[src/rtl/branch_resolve_unit_pkg.sv]
// rtl/branch_resolve_unit_pkg.sv - shared types and constants for the branch resolve unit
// Purpose: prediction queue entry type and the sequential PC step.
// Contents: BRU_ADDR_W (entry field width), BRU_PC_STEP, BranchPredEntry.
package branch_resolve_unit_pkg;

  localparam int unsigned BRU_ADDR_W  = 32;
  localparam int unsigned BRU_PC_STEP = 4;

  // Fields are sized for the widest supported PC; narrower builds zero-extend.
  typedef struct packed {
    logic [BRU_ADDR_W-1:0] pc;
    logic                  predTaken;
    logic [BRU_ADDR_W-1:0] predTarget;
  } BranchPredEntry;

endpackage

[src/rtl/branch_resolve_unit_if.sv]
// rtl/branch_resolve_unit_if.sv - fetch/execute/training bus of the branch resolve unit
// Purpose: bundles fetch push, execute resolve and the registered training/flush outputs.
// Modports: master = fetch/execute side (drives pushes and resolves),
//           slave  = branch_resolve_unit (drives queue_full, training, flush, redirect).
interface branch_resolve_unit_if #(
  parameter int ADDR_W = 32
);
  logic              fetch_valid;
  logic [ADDR_W-1:0] fetch_pc;
  logic              fetch_pred_taken;
  logic [ADDR_W-1:0] fetch_pred_target;
  logic              queue_full;
  logic              exe_valid;
  logic              exe_taken;
  logic [ADDR_W-1:0] exe_target;
  logic              isBranch;
  logic              isBranchTaken;
  logic              flush;
  logic [ADDR_W-1:0] redirect_pc;
  logic              protocol_err;

  modport master (
    output fetch_valid, fetch_pc, fetch_pred_taken, fetch_pred_target,
    output exe_valid, exe_taken, exe_target,
    input  queue_full, isBranch, isBranchTaken, flush, redirect_pc, protocol_err
  );

  modport slave (
    input  fetch_valid, fetch_pc, fetch_pred_taken, fetch_pred_target,
    input  exe_valid, exe_taken, exe_target,
    output queue_full, isBranch, isBranchTaken, flush, redirect_pc, protocol_err
  );
endinterface

[src/rtl/branch_resolve_unit_branch_pred_queue.sv]
// rtl/branch_resolve_unit_branch_pred_queue.sv - in-order queue of in-flight branch predictions
// Purpose: circular buffer with wrap-bit pointers; clear collapses the queue onto the popped pointer.
// Ports: clk, rst (async active-low), push/push_entry, pop, clear, head, full, empty.
module branch_pred_queue
  import branch_resolve_unit_pkg::*;
#(
  parameter int DEPTH = 4
) (
  input  logic           clk,
  input  logic           rst,
  input  logic           push,
  input  BranchPredEntry push_entry,
  input  logic           pop,
  input  logic           clear,
  output BranchPredEntry head,
  output logic           full,
  output logic           empty
);

  localparam int IW = $clog2(DEPTH);
  localparam int PW = IW + 1;

  logic [PW-1:0]  wr_ptr;
  logic [PW-1:0]  rd_ptr;
  logic [PW-1:0]  rd_next;
  logic [PW-1:0]  count;
  logic           do_push;
  logic           do_pop;
  BranchPredEntry mem [DEPTH];

  assign count   = wr_ptr - rd_ptr;
  assign full    = (count == PW'(DEPTH));
  assign empty   = (count == '0);
  assign head    = mem[rd_ptr[IW-1:0]];
  assign rd_next = rd_ptr + PW'(1);
  // A clear always accompanies a mispredicting pop, so any same-cycle push is wrong-path.
  assign do_push = push && !full && !clear;
  assign do_pop  = pop && !empty;

  always_ff @(posedge clk or negedge rst) begin
    if (!rst) begin
      wr_ptr <= '0;
      rd_ptr <= '0;
    end else if (clear) begin
      wr_ptr <= rd_next;
      rd_ptr <= rd_next;
    end else begin
      if (do_push) wr_ptr <= wr_ptr + PW'(1);
      if (do_pop)  rd_ptr <= rd_next;
    end
  end

  always_ff @(posedge clk) begin
    if (do_push) mem[wr_ptr[IW-1:0]] <= push_entry;
  end

endmodule

[src/rtl/branch_resolve_unit.sv]
// rtl/branch_resolve_unit.sv - execute-stage branch resolution, predictor training and redirect
// Purpose: compares the oldest queued prediction against the execute outcome; emits registered
//          training pulse, one-cycle flush and redirect PC; flags resolves with an empty queue.
// Ports: clk, rst (async active-low), bus (slave modport), branch_count, mispredict_count.
// Optional: BRU_PERF_COUNTER_EN builds saturating branch/mispredict counters; otherwise both read 0.
module branch_resolve_unit
  import branch_resolve_unit_pkg::*;
#(
  parameter int DEPTH  = 4,
  parameter int ADDR_W = 32
) (
  input  logic                  clk,
  input  logic                  rst,
  branch_resolve_unit_if.slave  bus,
  output logic [31:0]           branch_count,
  output logic [31:0]           mispredict_count
);

  BranchPredEntry    push_entry;
  BranchPredEntry    head;
  logic              full;
  logic              empty;
  logic              push;
  logic              pop;
  logic              mispredict;
  logic [ADDR_W-1:0] seq_pc;

  // Wrong-path fetches arriving while flush is high are ignored.
  assign push = bus.fetch_valid && !full && !bus.flush;
  assign pop  = bus.exe_valid && !empty;

  assign push_entry.pc         = BRU_ADDR_W'(bus.fetch_pc);
  assign push_entry.predTaken  = bus.fetch_pred_taken;
  assign push_entry.predTarget = BRU_ADDR_W'(bus.fetch_pred_target);

  assign mispredict = pop && ((head.predTaken != bus.exe_taken) ||
                              (bus.exe_taken && head.predTaken &&
                               (head.predTarget[ADDR_W-1:0] != bus.exe_target)));

  // Fall-through PC wraps naturally at 2^ADDR_W.
  assign seq_pc = head.pc[ADDR_W-1:0] + ADDR_W'(BRU_PC_STEP);

  branch_pred_queue #(
    .DEPTH (DEPTH)
  ) u_queue (
    .clk        (clk),
    .rst        (rst),
    .push       (push),
    .push_entry (push_entry),
    .pop        (pop),
    .clear      (mispredict),
    .head       (head),
    .full       (full),
    .empty      (empty)
  );

  assign bus.queue_full = full;

  always_ff @(posedge clk or negedge rst) begin
    if (!rst) begin
      bus.isBranch      <= 1'b0;
      bus.isBranchTaken <= 1'b0;
      bus.flush         <= 1'b0;
      bus.redirect_pc   <= '0;
      bus.protocol_err  <= 1'b0;
    end else begin
      bus.isBranch      <= pop;
      bus.isBranchTaken <= pop && bus.exe_taken;
      bus.flush         <= mispredict;
      if (mispredict) begin
        bus.redirect_pc <= bus.exe_taken ? bus.exe_target : seq_pc;
      end
      if (bus.exe_valid && empty) begin
        bus.protocol_err <= 1'b1;
      end
    end
  end

`ifdef BRU_PERF_COUNTER_EN
  logic [31:0] br_cnt;
  logic [31:0] mp_cnt;

  always_ff @(posedge clk or negedge rst) begin
    if (!rst) begin
      br_cnt <= '0;
      mp_cnt <= '0;
    end else begin
      if (pop && (br_cnt != '1))        br_cnt <= br_cnt + 32'd1;
      if (mispredict && (mp_cnt != '1)) mp_cnt <= mp_cnt + 32'd1;
    end
  end

  assign branch_count     = br_cnt;
  assign mispredict_count = mp_cnt;
`else
  assign branch_count     = '0;
  assign mispredict_count = '0;
`endif

endmodule

[src/flat_wrapper.sv]
// flat-port wrapper written by rule: the top's interface ports become plain ports
module branch_resolve_unit_flat import branch_resolve_unit_pkg::*;
#(
  parameter int DEPTH  = 4,
  parameter int ADDR_W = 32
)
  (clk, rst, branch_count, mispredict_count, bus_fetch_valid, bus_fetch_pc, bus_fetch_pred_taken, bus_fetch_pred_target, bus_exe_valid, bus_exe_taken, bus_exe_target, bus_queue_full, bus_isBranch, bus_isBranchTaken, bus_flush, bus_redirect_pc, bus_protocol_err);
  branch_resolve_unit_if #(.ADDR_W(ADDR_W)) bus_i ();
  input  logic clk;
  input  logic rst;
  output logic [31:0] branch_count;
  output logic [31:0] mispredict_count;
  input wire logic [$bits(bus_i.fetch_valid)-1:0] bus_fetch_valid;
  input wire logic [$bits(bus_i.fetch_pc)-1:0] bus_fetch_pc;
  input wire logic [$bits(bus_i.fetch_pred_taken)-1:0] bus_fetch_pred_taken;
  input wire logic [$bits(bus_i.fetch_pred_target)-1:0] bus_fetch_pred_target;
  input wire logic [$bits(bus_i.exe_valid)-1:0] bus_exe_valid;
  input wire logic [$bits(bus_i.exe_taken)-1:0] bus_exe_taken;
  input wire logic [$bits(bus_i.exe_target)-1:0] bus_exe_target;
  output wire logic [$bits(bus_i.queue_full)-1:0] bus_queue_full;
  output wire logic [$bits(bus_i.isBranch)-1:0] bus_isBranch;
  output wire logic [$bits(bus_i.isBranchTaken)-1:0] bus_isBranchTaken;
  output wire logic [$bits(bus_i.flush)-1:0] bus_flush;
  output wire logic [$bits(bus_i.redirect_pc)-1:0] bus_redirect_pc;
  output wire logic [$bits(bus_i.protocol_err)-1:0] bus_protocol_err;
  assign bus_i.fetch_valid = bus_fetch_valid;
  assign bus_i.fetch_pc = bus_fetch_pc;
  assign bus_i.fetch_pred_taken = bus_fetch_pred_taken;
  assign bus_i.fetch_pred_target = bus_fetch_pred_target;
  assign bus_i.exe_valid = bus_exe_valid;
  assign bus_i.exe_taken = bus_exe_taken;
  assign bus_i.exe_target = bus_exe_target;
  assign bus_queue_full = bus_i.queue_full;
  assign bus_isBranch = bus_i.isBranch;
  assign bus_isBranchTaken = bus_i.isBranchTaken;
  assign bus_flush = bus_i.flush;
  assign bus_redirect_pc = bus_i.redirect_pc;
  assign bus_protocol_err = bus_i.protocol_err;
  branch_resolve_unit #(.DEPTH(DEPTH), .ADDR_W(ADDR_W)) u_core (.clk(clk), .rst(rst), .bus(bus_i), .branch_count(branch_count), .mispredict_count(mispredict_count));
endmodule
[config.mk]
export PLATFORM = ihp-sg13g2
export DESIGN_NAME = branch_resolve_unit_flat
export DESIGN_NICKNAME = d
export VERILOG_FILES = /design/src/rtl/branch_resolve_unit_pkg.sv /design/src/rtl/branch_resolve_unit_if.sv /design/src/rtl/branch_resolve_unit_branch_pred_queue.sv /design/src/rtl/branch_resolve_unit.sv /design/src/flat_wrapper.sv
export SDC_FILE = /design/constraint.sdc
export NUM_CORES = 1
export LEC_CHECK = 0
export CORE_ASPECT_RATIO = 1.2
export CORE_MARGIN = 24
export CORE_UTILIZATION = 40
export DETAILED_ROUTE_END_ITERATION = 8
export DONT_BUFFER_PORTS = 1
export PLACE_DENSITY = 0.63
export SETUP_SLACK_MARGIN = 0.2
export SLEW_MARGIN = 25
export SYNTH_ARGS = -nofsm -noshare
export SYNTH_HDL_FRONTEND = slang
export SYNTH_SLANG_ARGS = --single-unit
[constraint.sdc]
create_clock -name clk -period 2.64 [get_ports clk]
set_input_delay 0.528 -clock clk [delete_from_list [all_inputs] [get_ports clk]]
set_output_delay 0.528 -clock clk [all_outputs]
set_load 0.02 [all_outputs]
======== Yosys cells after proc, flatten, opt, wreduce, memory -nomap -nowiden ========
Memories as Yosys holds them, arrays and structs flattened.
Cells that the tools add are included.
word-level totals
  logic and storage cells ................. 41
  input bits .............................. 102
  output and inout port bits .............. 101
  register bits after elaboration ......... 42
  memory bits (writable) .................. 260
  memories kept ........................... 1
cells by class
  equal/unequal tests ..................... 3
  add/sub/neg operators ................... 4
  mux-type cells .......................... 7
  reduce and logical (&&, ||, !) cells .... 19
memory list
  memory              depth  bits a word  rd ports  clocked after Yosys merged registers in  write ports  line                                         text
  u_core.u_queue.mem  4      65           1         0                                        1            branch_resolve_unit_branch_pred_queue.sv:29  BranchPredEntry mem [DEPTH];
operators by type and width
  operator                                                          count
  32-bit by 3-bit adder with 32-bit output (second input constant)  1
  32-bit 2-to-1 mux                                                 1
  32-bit != test                                                    1
  3-bit 2-to-1 mux                                                  4
  1-bit logical AND                                                 11
  3-bit by 1-bit adder with 3-bit output (second input constant)    2
  1-bit zero test                                                   4
  2-bit nonzero test                                                2
  3-bit equality test (second input constant)                       1
  3-bit zero test                                                   1
  3-bit subtractor                                                  1
  1-bit 2-to-1 mux                                                  2
  1-bit logical OR                                                  1
  1-bit != test                                                     1

======== Logic depth before layout (Yosys ltp) ========
Gate-level depths: netlist of run 1.
  depth after elaboration ................. 9
  gate-level depth with buffers ........... 15
  gate-level depth less buffers ........... 8

======== Cells and area by module ========
A second synthesis of run 1 with hierarchy kept.
second synthesis, totals
  cell total of the unflattened synthesis .. 1028
  area total of the unflattened synthesis .. 26526.5 µm²
by module, submodules not included
  module               seq. area each (µm²)  area each (µm²)  times used  cells each
  branch_pred_queue    13031.0               21442.5          1           692
  branch_resolve_unit  1763.6                5083.9           1           336

======== Worst setup path before layout of run 1 ========
OpenSTA, ideal clock, no wires.
  path kind ............................... input to register
  start point ............................. in bus_exe_target[26]
  end point ............................... mem u_core.u_queue.mem[3][28] in the netlist's numbering
  buffers on the path ..................... 3
  library setup time ...................... 122 ps
  slack ................................... 729 ps
  cell stages on the path ................. 11
  required time ........................... 2518 ps
  arrival time ............................ 1789 ps
  cells stage by stage .................... nand2b_1 > mux2_1 > o21ai_1 > nand4_1 > or4_1 > o21ai_1 > buf_2 > nor2b_2 > buf_4 > buf_8 > mux2_1
on the way
  cells in the longest elaborated chain, start to end .. 8
ends and longest elaborated chain
  item                                    line                                         text
  start, declared                         flat_wrapper.sv:19                           input wire logic [$bits(bus_i.exe_target)-1:0] bus_exe_target;
  32-bit != test                          branch_resolve_unit.sv:38                    (head.predTarget[ADDR_W-1:0] != bus.exe_target)));
  1-bit logical AND                       branch_resolve_unit.sv:37                    (bus.exe_taken && head.predTaken &&
  1-bit logical OR                        branch_resolve_unit.sv:36                    assign mispredict = pop && ((head.predTaken != bus.exe_taken) ||
  1-bit logical AND                       branch_resolve_unit.sv:36
  1-bit zero test                         branch_resolve_unit_branch_pred_queue.sv:37  assign do_push = push && !full && !clear;
  1-bit logical AND                       branch_resolve_unit_branch_pred_queue.sv:37
  1-bit 2-to-1 mux                        branch_resolve_unit_branch_pred_queue.sv:54  if (do_push) mem[wr_ptr[IW-1:0]] <= push_entry;
  1-bit 2-to-1 mux (implied by the code)  branch_resolve_unit_branch_pred_queue.sv:54
  end, declared                           branch_resolve_unit_branch_pred_queue.sv:29
Every way passes these cells.

======== Final worst setup path of run 1 ========
  start point ............................. reg u_core.u_queue.rd_ptr[0]
  end point ............................... mem u_core.u_queue.mem[0][54] in the netlist's numbering
on the way
  cells in the longest elaborated chain, start to end .. 9
  elaborated cells on any way between the ends .. 20
  classes of those cells .................. add/sub: 1; eq/ne: 3; mux: 2; reduce/logical: 13; memory: 1
ends and longest elaborated chain
  item                                                   line                                                  text
  start, declared                                        branch_resolve_unit_branch_pred_queue.sv:24           logic [PW-1:0] rd_ptr;
  start signal, assigned                                 branch_resolve_unit_branch_pred_queue.sv:46           rd_ptr <= rd_next;
  start signal, assigned                                 branch_resolve_unit_branch_pred_queue.sv:49           if (do_pop) rd_ptr <= rd_next;
  memory 4 x 65 bit or 3-bit subtractor (tied branches)  --
  32-bit != test (tied with other cells)                 branch_resolve_unit.sv:38
  1-bit logical AND (tied with other cells)              branch_resolve_unit.sv:37
  1-bit logical OR (tied with other cells)               branch_resolve_unit.sv:36
  1-bit logical AND, on equally long branches            branch_resolve_unit.sv:36, branch_resolve_unit.sv:29
  1-bit zero test or 1-bit logical AND (tied branches)   branch_resolve_unit_branch_pred_queue.sv:37
  1-bit logical AND (*)                                  branch_resolve_unit_branch_pred_queue.sv:37
  1-bit 2-to-1 mux (*)                                   branch_resolve_unit_branch_pred_queue.sv:54
  1-bit 2-to-1 mux (implied by the code) (*)             branch_resolve_unit_branch_pred_queue.sv:54
Every way passes the cells marked *; elsewhere a longest branch is shown, timed or not.

==> results of run 1 <==
[critical path: cells and delay by family (launching register included)]
family / cells / cell delay (ns)
AND/OR/NAND/NOR: 3 / 0.52
multiplexers: 2 / 0.38
buffers and inverters: 6 / 0.72
AO/OA/AOI/OAI: 1 / 0.11
XOR/XNOR: 1 / 0.17
flip-flops: 1 / 0.25
[path summary, 6_finish.rpt]
kind                                                 from                         end  slack [ns]
worst max-delay path             u_core.u_queue.rd_ptr[0]   u_core.u_queue.mem[0][54]        0.37
worst min-delay path            u_core.u_queue.mem[3][41]   u_core.u_queue.mem[3][41]        0.31
worst max register to register   u_core.u_queue.rd_ptr[0]   u_core.u_queue.mem[0][54]        0.37
worst min register to register  u_core.u_queue.mem[3][41]   u_core.u_queue.mem[3][41]        0.31
max in group asynchronous                             rst  u_core.bus.redirect_pc[15]        2.22
min in group asynchronous                             rst     u_core.bus.protocol_err        0.36
[stage by stage]
stage                     power [uW]  setup slack [ns]
after floorplan                14900             0.729
after global placement         16300             0.175
after detailed placement       16400             0.137
after CTS                      20500             0.205
after global routing           21300             0.186
final                          20400             0.367
[sequential cells by signal, summed over array words and instances, names as in the netlist]
| register | flops |
|---|---|
| u_core.u_queue.rd_ptr | 3 |
| u_core.bus.redirect_pc | 32 |
| u_core.bus.isBranch | 1 |
| u_core.bus.protocol_err | 1 |
| u_core.bus.isBranchTaken | 1 |
| u_core.u_queue.mem | 260 |
| u_core.bus.flush | 1 |
| u_core.u_queue.wr_ptr | 3 |
[layout by cell type (no fill, tap or decap), types with 7 or more instances in the layout]
cell and n:
tiehi 260, tielo 64, buf_8 10, nand2_1 50, nand3_1 14, mux2_1 293, xnor2_1 51, buf_4 22
inv_1 11, nand2b_1 7, nand4_1 12, buf_2 29, mux4_1 57, and2_1 8, nor2_1 23, o21ai_1 43
dfrbpq_1 300, a21oi_1 21, nor2b_1 10, buf_1 49, xor2_1 19, buf_16 50
[metal layers]
metal	vias to the layer above	track usage (%)
Metal1	4482	-
Metal4	2	0.379
Metal2	4056	18.9
Metal3	142	12.3
Metal5	-	0
[power by group]
part	internal, uW	total [uW]	switching, uW
clock network	2700	4090	1390
registers	9360	10400	1060
logic	3480	5910	2430
total	15500	20400	4880
[cell families (layout without fill, tap and decap cells)]
logic type	after synthesis	count (layout)	share of synthesized area [%]
multiplexers	350	350	27.8
flip-flops	302	302	54.9
buffers and inverters	146	173	6.32
AND/OR/NAND/NOR	143	143	4.65
AO/OA/AOI/OAI	72	72	2.53
XOR/XNOR	70	70	3.77
other	2	326	0.0539
[cell type report]
cell class                 count  area (um2)
sequential                   302       14800
tie                          324        2350
clock inverter                 1        7.26
fill                        3580       35100
antenna                        2        10.9
multi-input combinational    635       10400
inverter                      12        67.1
clock buffer                  49        2220
timing repair buffer         111        1220
[what timing repair did]
action / 4_1_cts / 5_1_grt
gates resized for setup: 4 / 18
hold endpoints to repair: 0 / 0
setup buffers: 1 / 10
pin swaps: 2 / 4
endpoints found under the setup margin: 171 / 271
==> flow_summary.toml, run 1 <==
[die]
fp.dieW_um = 285
die_h_um = 332
initial_core_util_pct = 40.7
fp.dieArea_mm2 = 0.0947
core_area_mm2 = 0.0662
n_tap_cell = 0
pin_count = 203
rows = 74

[logic_synthesis]
yosysUniqueCellTypes = 37
yosys-top-cells-area = "dfrbpq_1 (55%), mux2_1 (20%), mux4_1 (8.1%), xnor2_1 (2.7%), buf_8 (2.4%)"
ys.warnings.count = 1
yosysTopAreaCell = "dfrbpq_1"
syn_inst = 1085
yosys.cell_count.top_type = "dfrbpq_1"
avgSynthCellArea_um2 = 24.8
ys_seq_area_share_pct = 54.9
synth.top_cell.area_share_pct = 54.9
syn_area_mm2 = 0.0269
synth_flop_cell = "dfrbpq_1"
synthTopCellsByCount = "dfrbpq_1 (302), mux2_1 (293), buf_1 (81)"
ys_ff_latch = 302

[sta]
max_freq_mhz = 440
setup_viol_count_final = 0
period_share_pct = 86.1
slew_violations = 0
rsz0062_at_grt = "no"
tns_ns = 0
hold_viol_final = 0
tightest_slew_ns = 0.282
hold_ws_ns = 0.314
worst_slew_margin_rel_pct = 88.8
drv_fanout = 0
fin_skew_ns = 0.00778
layout_min_cycle_time_ns = 2.27

[critical_path]
cp_max_fo = 8
crit_chain = "buf_8, buf_16, mux4_1, xnor2_1, nand4_1, or4_1, o21ai_1, buf_2, nand3b_1, buf_2, buf_8, buf_2, mux2_1"
arrival_ns = 2.42
slowest_delay_ns = 0.25
critical_path.most_common_cell = "buf_2"
path_class = "reg2reg"
start_kind = "register"
critical_path_required_ns = 2.78
slowest_stage = "dfrbpq_2"
reg2regPathDepth = 13
crit_path_end_kind = "register"

[route]
antenna_left = 0
drt-pass1-iter-count = 4
top_layer = "Metal5"
post_drt_via_cell_ratio = 6.05
wire_per_inst_um = 39.5
wl_metal2_mm = 30.4
wl_mm = 56.7
drc = 0
drt_iter0_markers = 470
dr_wl_metal3_mm = 25.0
vias = 8682
wl_metal4_mm = 1.31

[final_layout]
area_delta_synth_final_pct = 15.5
layout.cells.non_filler = 1436
final_core_utilization_pct = 47.0
postLayoutCellArea_mm2 = 0.0311
drive_gt1_share_pct = 8.37
fin_nets = 1535

[clocking]
clk_latency_ns = 0.27
cts_htree_levels = 3
clock_tree.buffer_depth = 3
numClockSinks = 302
root_buffer = "buf_16"
cts_hold_buf = 0
clk_pin_slew_ns = 0.02
cts_tree = "built"
cts_buffers = 47

[power_and_ir_drop]
powerDensity_mw_per_mm2 = 656
p_leak_uw = 2.43
ir_drop_uv = 7750

[global_routing]
grt_pass1_vias = 9180
groute.usage.overall_pct = 7.73
grt_start_max_net_pins = 69
grt_first_pass_wirelength_mm = 80.4
grt_antenna_before_repair = 1
overflow = 0

[status]
status = "finished clean"

[placement]
globalplace.congestion = 0.542
io_buffers = 0
dp_hpwl_mm = 45.7
dp_cells = 1373
placed_area_mm2 = 0.0287

[run]
drv_cap = 0

[worst_hold_path]
hold_class = "reg2reg"
whs_path_depth = 1
No activity file was read; power rests on OpenSTA's default activity.
==> run 2: changes to the inputs <==
Settings changed: CORE_UTILIZATION 40 to 50, PLACE_DENSITY 0.63 to 0.75, SYNTH_HIERARCHICAL set to 1.
==> run 2 against run 1 <==
Compared with the run above:
- via count down 0.75%
- largest cell class unchanged
- sequential power hardly changed
- critical path type unchanged
- first-iteration DRC count decreased by 14%
- worst setup slack got worse by 0.12 ns
- largest power group unchanged
==> flow_summary.toml, run 2 <==
[status]
status = "finished clean"

[sta]
period_share_pct = 90.5
slew_violations = 0
drv_fanout = 0
hold_viol_final = 0
worst_slew_margin_rel_pct = 89.0
hold_ws_ns = 0.313
fin_skew_ns = 0.00759
rsz0062_at_grt = "yes"
tightest_slew_ns = 0.275
max_freq_mhz = 419
tns_ns = 0
setup_viol_count_final = 0
layout_min_cycle_time_ns = 2.39

[route]
drt_iter0_markers = 404
dr_wl_metal3_mm = 22.3
wl_mm = 51.3
wl_metal2_mm = 27.6
post_drt_via_cell_ratio = 6.09
vias = 8617
antenna_left = 0
drc = 0
wire_per_inst_um = 36.2
wl_metal4_mm = 1.38
drt-pass1-iter-count = 4

[critical_path]
crit_path_end_kind = "register"
reg2reg_from = "u_core/u_queue/rd_ptr[0]"
reg2regPathDepth = 16
startpoint = "u_core/u_queue/rd_ptr[0]"
r2r_slack_ns = 0.25
rr_endpoint = "u_core/u_queue/mem[0][64]"
critical_path_required_ns = 2.83
start_kind = "register"
cp_max_fo = 8
arrival_ns = 2.57
path_class = "reg2reg"

[die]
n_tap_cell = 0
initial_core_util_pct = 50.6
fp.dieW_um = 258
core_area_mm2 = 0.0525
pin_count = 203
rows = 66
die_h_um = 300
fp.dieArea_mm2 = 0.0776

[logic_synthesis]
synthTopCellsByCount = "dfrbpq_1 (302), mux2_1 (296), buf_1 (83)"
ys_ff_latch = 302
syn_inst = 1028
yosys.cell_count.top_type = "dfrbpq_1"
ys.warnings.count = 5
synth_flop_cell = "dfrbpq_1"
syn_area_mm2 = 0.0265
ys_seq_area_share_pct = 55.8
yosysUniqueCellTypes = 34
avgSynthCellArea_um2 = 25.8
synth.top_cell.area_share_pct = 55.8
yosysTopAreaCell = "dfrbpq_1"
yosys-top-cells-area = "dfrbpq_1 (56%), mux2_1 (20%), mux4_1 (9.3%), buf_1 (2.3%), xnor2_1 (2.1%)"

[placement]
dp_cells = 1333
placed_area_mm2 = 0.0291
globalplace.congestion = 0.528
io_buffers = 0
dp_hpwl_mm = 40.2

[worst_hold_path]
hold_path_end = "u_core/bus.isBranchTaken"
hold_class = "in2reg"
min_from = "bus_exe_taken"
whs_path_depth = 1

[clocking]
cts_htree_levels = 3
cts_tree = "built"
root_buffer = "buf_8"
cts_buffers = 47
clock_tree.buffer_depth = 3
clk_latency_ns = 0.31
clk_pin_slew_ns = 0.03
numClockSinks = 302
cts_hold_buf = 0

[power_and_ir_drop]
ir_drop_uv = 14000
finalPower_uw = 20500
powerDensity_mw_per_mm2 = 639
p_leak_uw = 1.54

[final_layout]
multi_input_area_mm2 = 0.0104
final_common_cell = "dfrbpq_1"
layout_common_cells = "dfrbpq_1 (301), mux2_1 (296), tiehi (260)"
postLayoutCellArea_mm2 = 0.0321
diodes = 0
fillers = 2403
fin_nets = 1515
seq_area_mm2 = 0.0148
area_delta_synth_final_pct = 20.9
drive_gt1_share_pct = 10.5
largest_reg_flops = 260
layout.cells.non_filler = 1414

[global_routing]
grt_start_max_net_pins = 65
grt_antenna_before_repair = 0
grt_pass1_vias = 9125
groute.usage.overall_pct = 8.45
overflow = 0
grt_first_pass_wirelength_mm = 72.9

[run]
drv_cap = 0
-- run 2: cell families (layout without fill, tap and decap cells) --
logic type                after synthesis  after routing  share of synthesized area [%]
AOI/OAI and AO/OA                      37             37                           1.33
xor gates and xnor gates               69             69                           3.78
buffers and inverters                 136            200                           5.08
DFF                                   302            302                           55.8
muxes                                 361            361                           29.6
other                                   2            324                         0.0547
and+or+nand+nor                       121            121                           4.41
-- run 2: layer usage --
layer	share of wire, %	GRT usage [%]
Metal2	54	21.2
Metal3	44	13.1
Metal4	2.7	0.240
Metal5	0	0
-- run 2: how the worst max path moves through the flow --
stage,end,slack [ns],cells after the start
floorplan,u_core/u_queue/mem[3][14],0.20,17
global placement,u_core/u_queue/mem[3][44],0.09,15
detailed placement,u_core/u_queue/mem[3][43],0.08,15
CTS,u_core/u_queue/mem[1][25],0.15,17
global route,u_core/u_queue/mem[0][44],0.10,16
finish,u_core/u_queue/mem[0][64],0.25,16
-- run 2: timing repair --
| item | 4_1_cts | 5_1_grt |
|---|---|---|
| setup buffers | 2 | 29 |
| setup endpoints to repair | 265 | 265 |
| resized for setup | 15 | 57 |
| pin swaps | 7 | 15 |
-- run 2: final cells by class --
class                           instances  share of cell area [%]
Clock buffer                           49                    6.32
Clock inverter                          1                  0.0226
Inverter                                9                   0.158
Multi-Input combinational cell        588                    32.4
Sequential cell                       302                    46.1
Tie cell                              324                    7.33
Timing Repair Buffer                  141                    7.68
-- run 2: per-stage QoR --
step	setup WS, ns	util [%]
detailed placement	0.0804	55.5
finish	0.251	61.2
floorplan	0.203	-
global placement	0.0885	55.5
CTS	0.148	59.6
global route	0.100	61.2
-- run 2: where the power goes --
part	internal, uW	switching, uW	total (uW)
sequential	9360	1040	10400
clock	2450	1300	3750
combinational	3930	2430	6360
total	15700	4780	20500
-- run 2: worst max-delay path, stage by stage, from the launching register on --
cell and delay, ns:
dfrbpq_2 0.22, buf_16 0.10, buf_8 0.10, mux4_1 0.24
xor2_1 0.13, nor4_1 0.18, and4_1 0.21, and4_1 0.20
nor3_2 0.06, inv_2 0.04, nand2_2 0.05, buf_8 0.10
nor4_2 0.14, buf_2 0.15, buf_8 0.11, buf_16 0.08
mux2_1 0.16
==> run 3: changes to the inputs <==
--- a/config.mk
+++ b/config.mk
@@ -11,5 +11,5 @@
 export DETAILED_ROUTE_END_ITERATION = 8
 export DONT_BUFFER_PORTS = 1
-export PLACE_DENSITY = 0.75
+export PLACE_DENSITY = 0.8
 export SETUP_SLACK_MARGIN = 0.2
 export SLEW_MARGIN = 25
==> constraint.sdc (replaced) <==
create_clock -name clk -period 2.1 [get_ports clk]
set_input_delay 0.42 -clock clk [delete_from_list [all_inputs] [get_ports clk]]
set_output_delay 0.42 -clock clk [all_outputs]
set_load 0.005 [all_outputs]
==> run 3 against run 2 <==
Compared with the run above:
- the run now ends with setup timing unresolved
- cell area increased by 6.7%
- non-clock buffer count increased by 80
- combinational power grew 49%
- sequential share of layout area down 2.9 points
- worst setup slack lost 0.85 ns
- sequential power rose by 24%
- maximum frequency down 11%
- routed wire length up 7.2%
- cell count increased by 5.7%
- core utilization is 4.1 points higher
- worst hold slack got worse by 0.11 ns
- register-to-register slack worse by 0.85 ns
- critical path type unchanged
- critical endpoint is now u_core/u_queue/mem[3][57]
==> flow_summary.toml, run 3 (synthesis results as in run 2) <==
[status]
status = "finished, violations left"
violations = "setup timing"

[route]
drt_iter0_markers = 623
drt-pass1-iter-count = 4
wire_per_inst_um = 36.8
antenna_left = 0
vias = 9095
drc = 0
wl_mm = 54.9
post_drt_via_cell_ratio = 6.09

[clocking]
cts_tree = "built"
root_buffer = "buf_8"
cts_hold_buf = 0
cts_htree_levels = 3
clock_tree.buffer_depth = 3
numClockSinks = 302
clk_latency_ns = 0.32
cts_buffers = 47
clk_pin_slew_ns = 0.03

[placement]
dp_cells = 1385
dp_hpwl_mm = 41.1
globalplace.congestion = 0.523
io_buffers = 0
preCtsSetupSlack_ns = -0.331

[global_routing]
grt_first_pass_wirelength_mm = 77.7
use_metal4_pct = 0.425
grt.metal3_usage_pct = 13.7
grtUsagemetal2_pct = 22.9
grt_antenna_before_repair = 0
groute.usage.overall_pct = 9.02
grt_start_max_net_pins = 65
grt-busiest-layer = "Metal2"
grt_pass1_vias = 9624
overflow = 0

[final_layout]
layout_common_cells = "dfrbpq_1 (301), mux2_1 (296), tiehi (260)"
layout.cells.non_filler = 1494
final_common_cell = "dfrbpq_1"
area_delta_synth_final_pct = 29.0
fin_nets = 1595
largest_reg_flops = 260
diodes = 0
final_core_utilization_pct = 65.2
drive_gt1_share_pct = 13.3
fillers = 2165

[sta]
drv_fanout = 0
fin_ws_ns = -0.596
hold_viol_final = 0
rsz0062_at_grt = "yes"
layout_min_cycle_time_ns = 2.70
hold_ws_ns = 0.205
setup_viol_count_final = 299
slew_violations = 0
fin_skew_ns = 0.0136
worst_slew_margin_rel_pct = 88.0
max_freq_mhz = 371
tightest_slew_ns = 0.300
period_share_pct = 128

[critical_path]
critical_path.most_common_cell = "buf_2"
path_class = "reg2reg"
slowest_delay_ns = 0.27
crit_path_end_kind = "register"
critPathBufInv = 7
slowest_stage = "mux4_1"
crit_chain = "buf_2, buf_2, mux4_1, xnor2_1, nand4_1, nor4_2, buf_1, and4_1, nor3_2, inv_4, nand2_2, buf_2, or3_2, buf_16, buf_16, mux2_1"
start_kind = "register"
arrival_ns = 2.88
cp_max_fo = 8
critical_path_required_ns = 2.29
critPathTopFamily = "simple AND/OR/NAND/NOR gates"

[power_and_ir_drop]
p_leak_uw = 1.49
finalPower_uw = 27100
ir_drop_uv = 23200
powerDensity_mw_per_mm2 = 793

[die]
fp.dieArea_mm2 = 0.0776
initial_core_util_pct = 50.6
n_tap_cell = 0
fp.dieW_um = 258
pin_count = 203
core_area_mm2 = 0.0525
die_h_um = 300
rows = 66

[run]
drv_cap = 0

[worst_hold_path]
hold_class = "in2reg"
==> run 3: cell types whose count changed in the layout (fill, tap and decap cells not counted), sizes merged <==
cell | previous run | this run
buf | 190 | 270
==> run 3: area by class of cell <==
| type | instances | area, um2 | area share (%) |
|---|---|---|---|
| Inverter | 9 | 54.4 | 0.159 |
| Multi-Input combinational cell | 588 | 10400 | 30.5 |
| Tie cell | 324 | 2350 | 6.87 |
| Clock inverter | 1 | 7.26 | 0.0212 |
| Sequential cell | 302 | 14800 | 43.2 |
| Timing Repair Buffer | 221 | 4560 | 13.3 |
| Clock buffer | 49 | 2030 | 5.92 |
==> run 3: path summary, 6_finish.rpt <==
| kind | endpoint | slack [ns] | start | cells after the start |
|---|---|---|---|---|
| worst min-delay path | u_core/bus.isBranchTaken | 0.20 | bus_exe_taken | 1 |
| worst max register to register | u_core/u_queue/mem[3][57] | -0.60 | u_core/u_queue/rd_ptr[0] | 16 |
| worst min register to register | u_core/u_queue/mem[2][3] | 0.31 | u_core/u_queue/mem[2][3] | 1 |
| worst max-delay path | u_core/u_queue/mem[3][57] | -0.60 | u_core/u_queue/rd_ptr[0] | 16 |
| max in group asynchronous | u_core/bus.redirect_pc[15] | 1.83 | rst | 0 |
| min in group asynchronous | u_core/bus.protocol_err | 0.21 | rst | 0 |
==> run 3: report_power, final <==
group | internal (uW) | switching [uW] | total, uW
clock | 3070 | 1650 | 4720
sequential | 11800 | 1150 | 12900
combinational | 6070 | 3430 | 9500
==> run 3: what timing repair did <==
item | CTS | global route
pin swaps | 20 | 12
endpoints found under the setup margin | 300 | 300
gates resized for setup | 120 | 51
setup buffers | 53 | 6
==> run 3: stage by stage <==
stage / area (um2) / TNS, ns
after floorplan: 29600 / -0.667
after global placement: 29700 / -84.66
after detailed placement: 29700 / -81.53
after CTS: 33500 / -51.19
after global routing: 34200 / -177.84
final: 34200 / -155.52
==> run 3: layer usage <==
metal	wire length (um)	share of wire [%]
Metal2	29600	54
Metal3	23600	43
Metal4	1750	3.2
Metal5	0	0
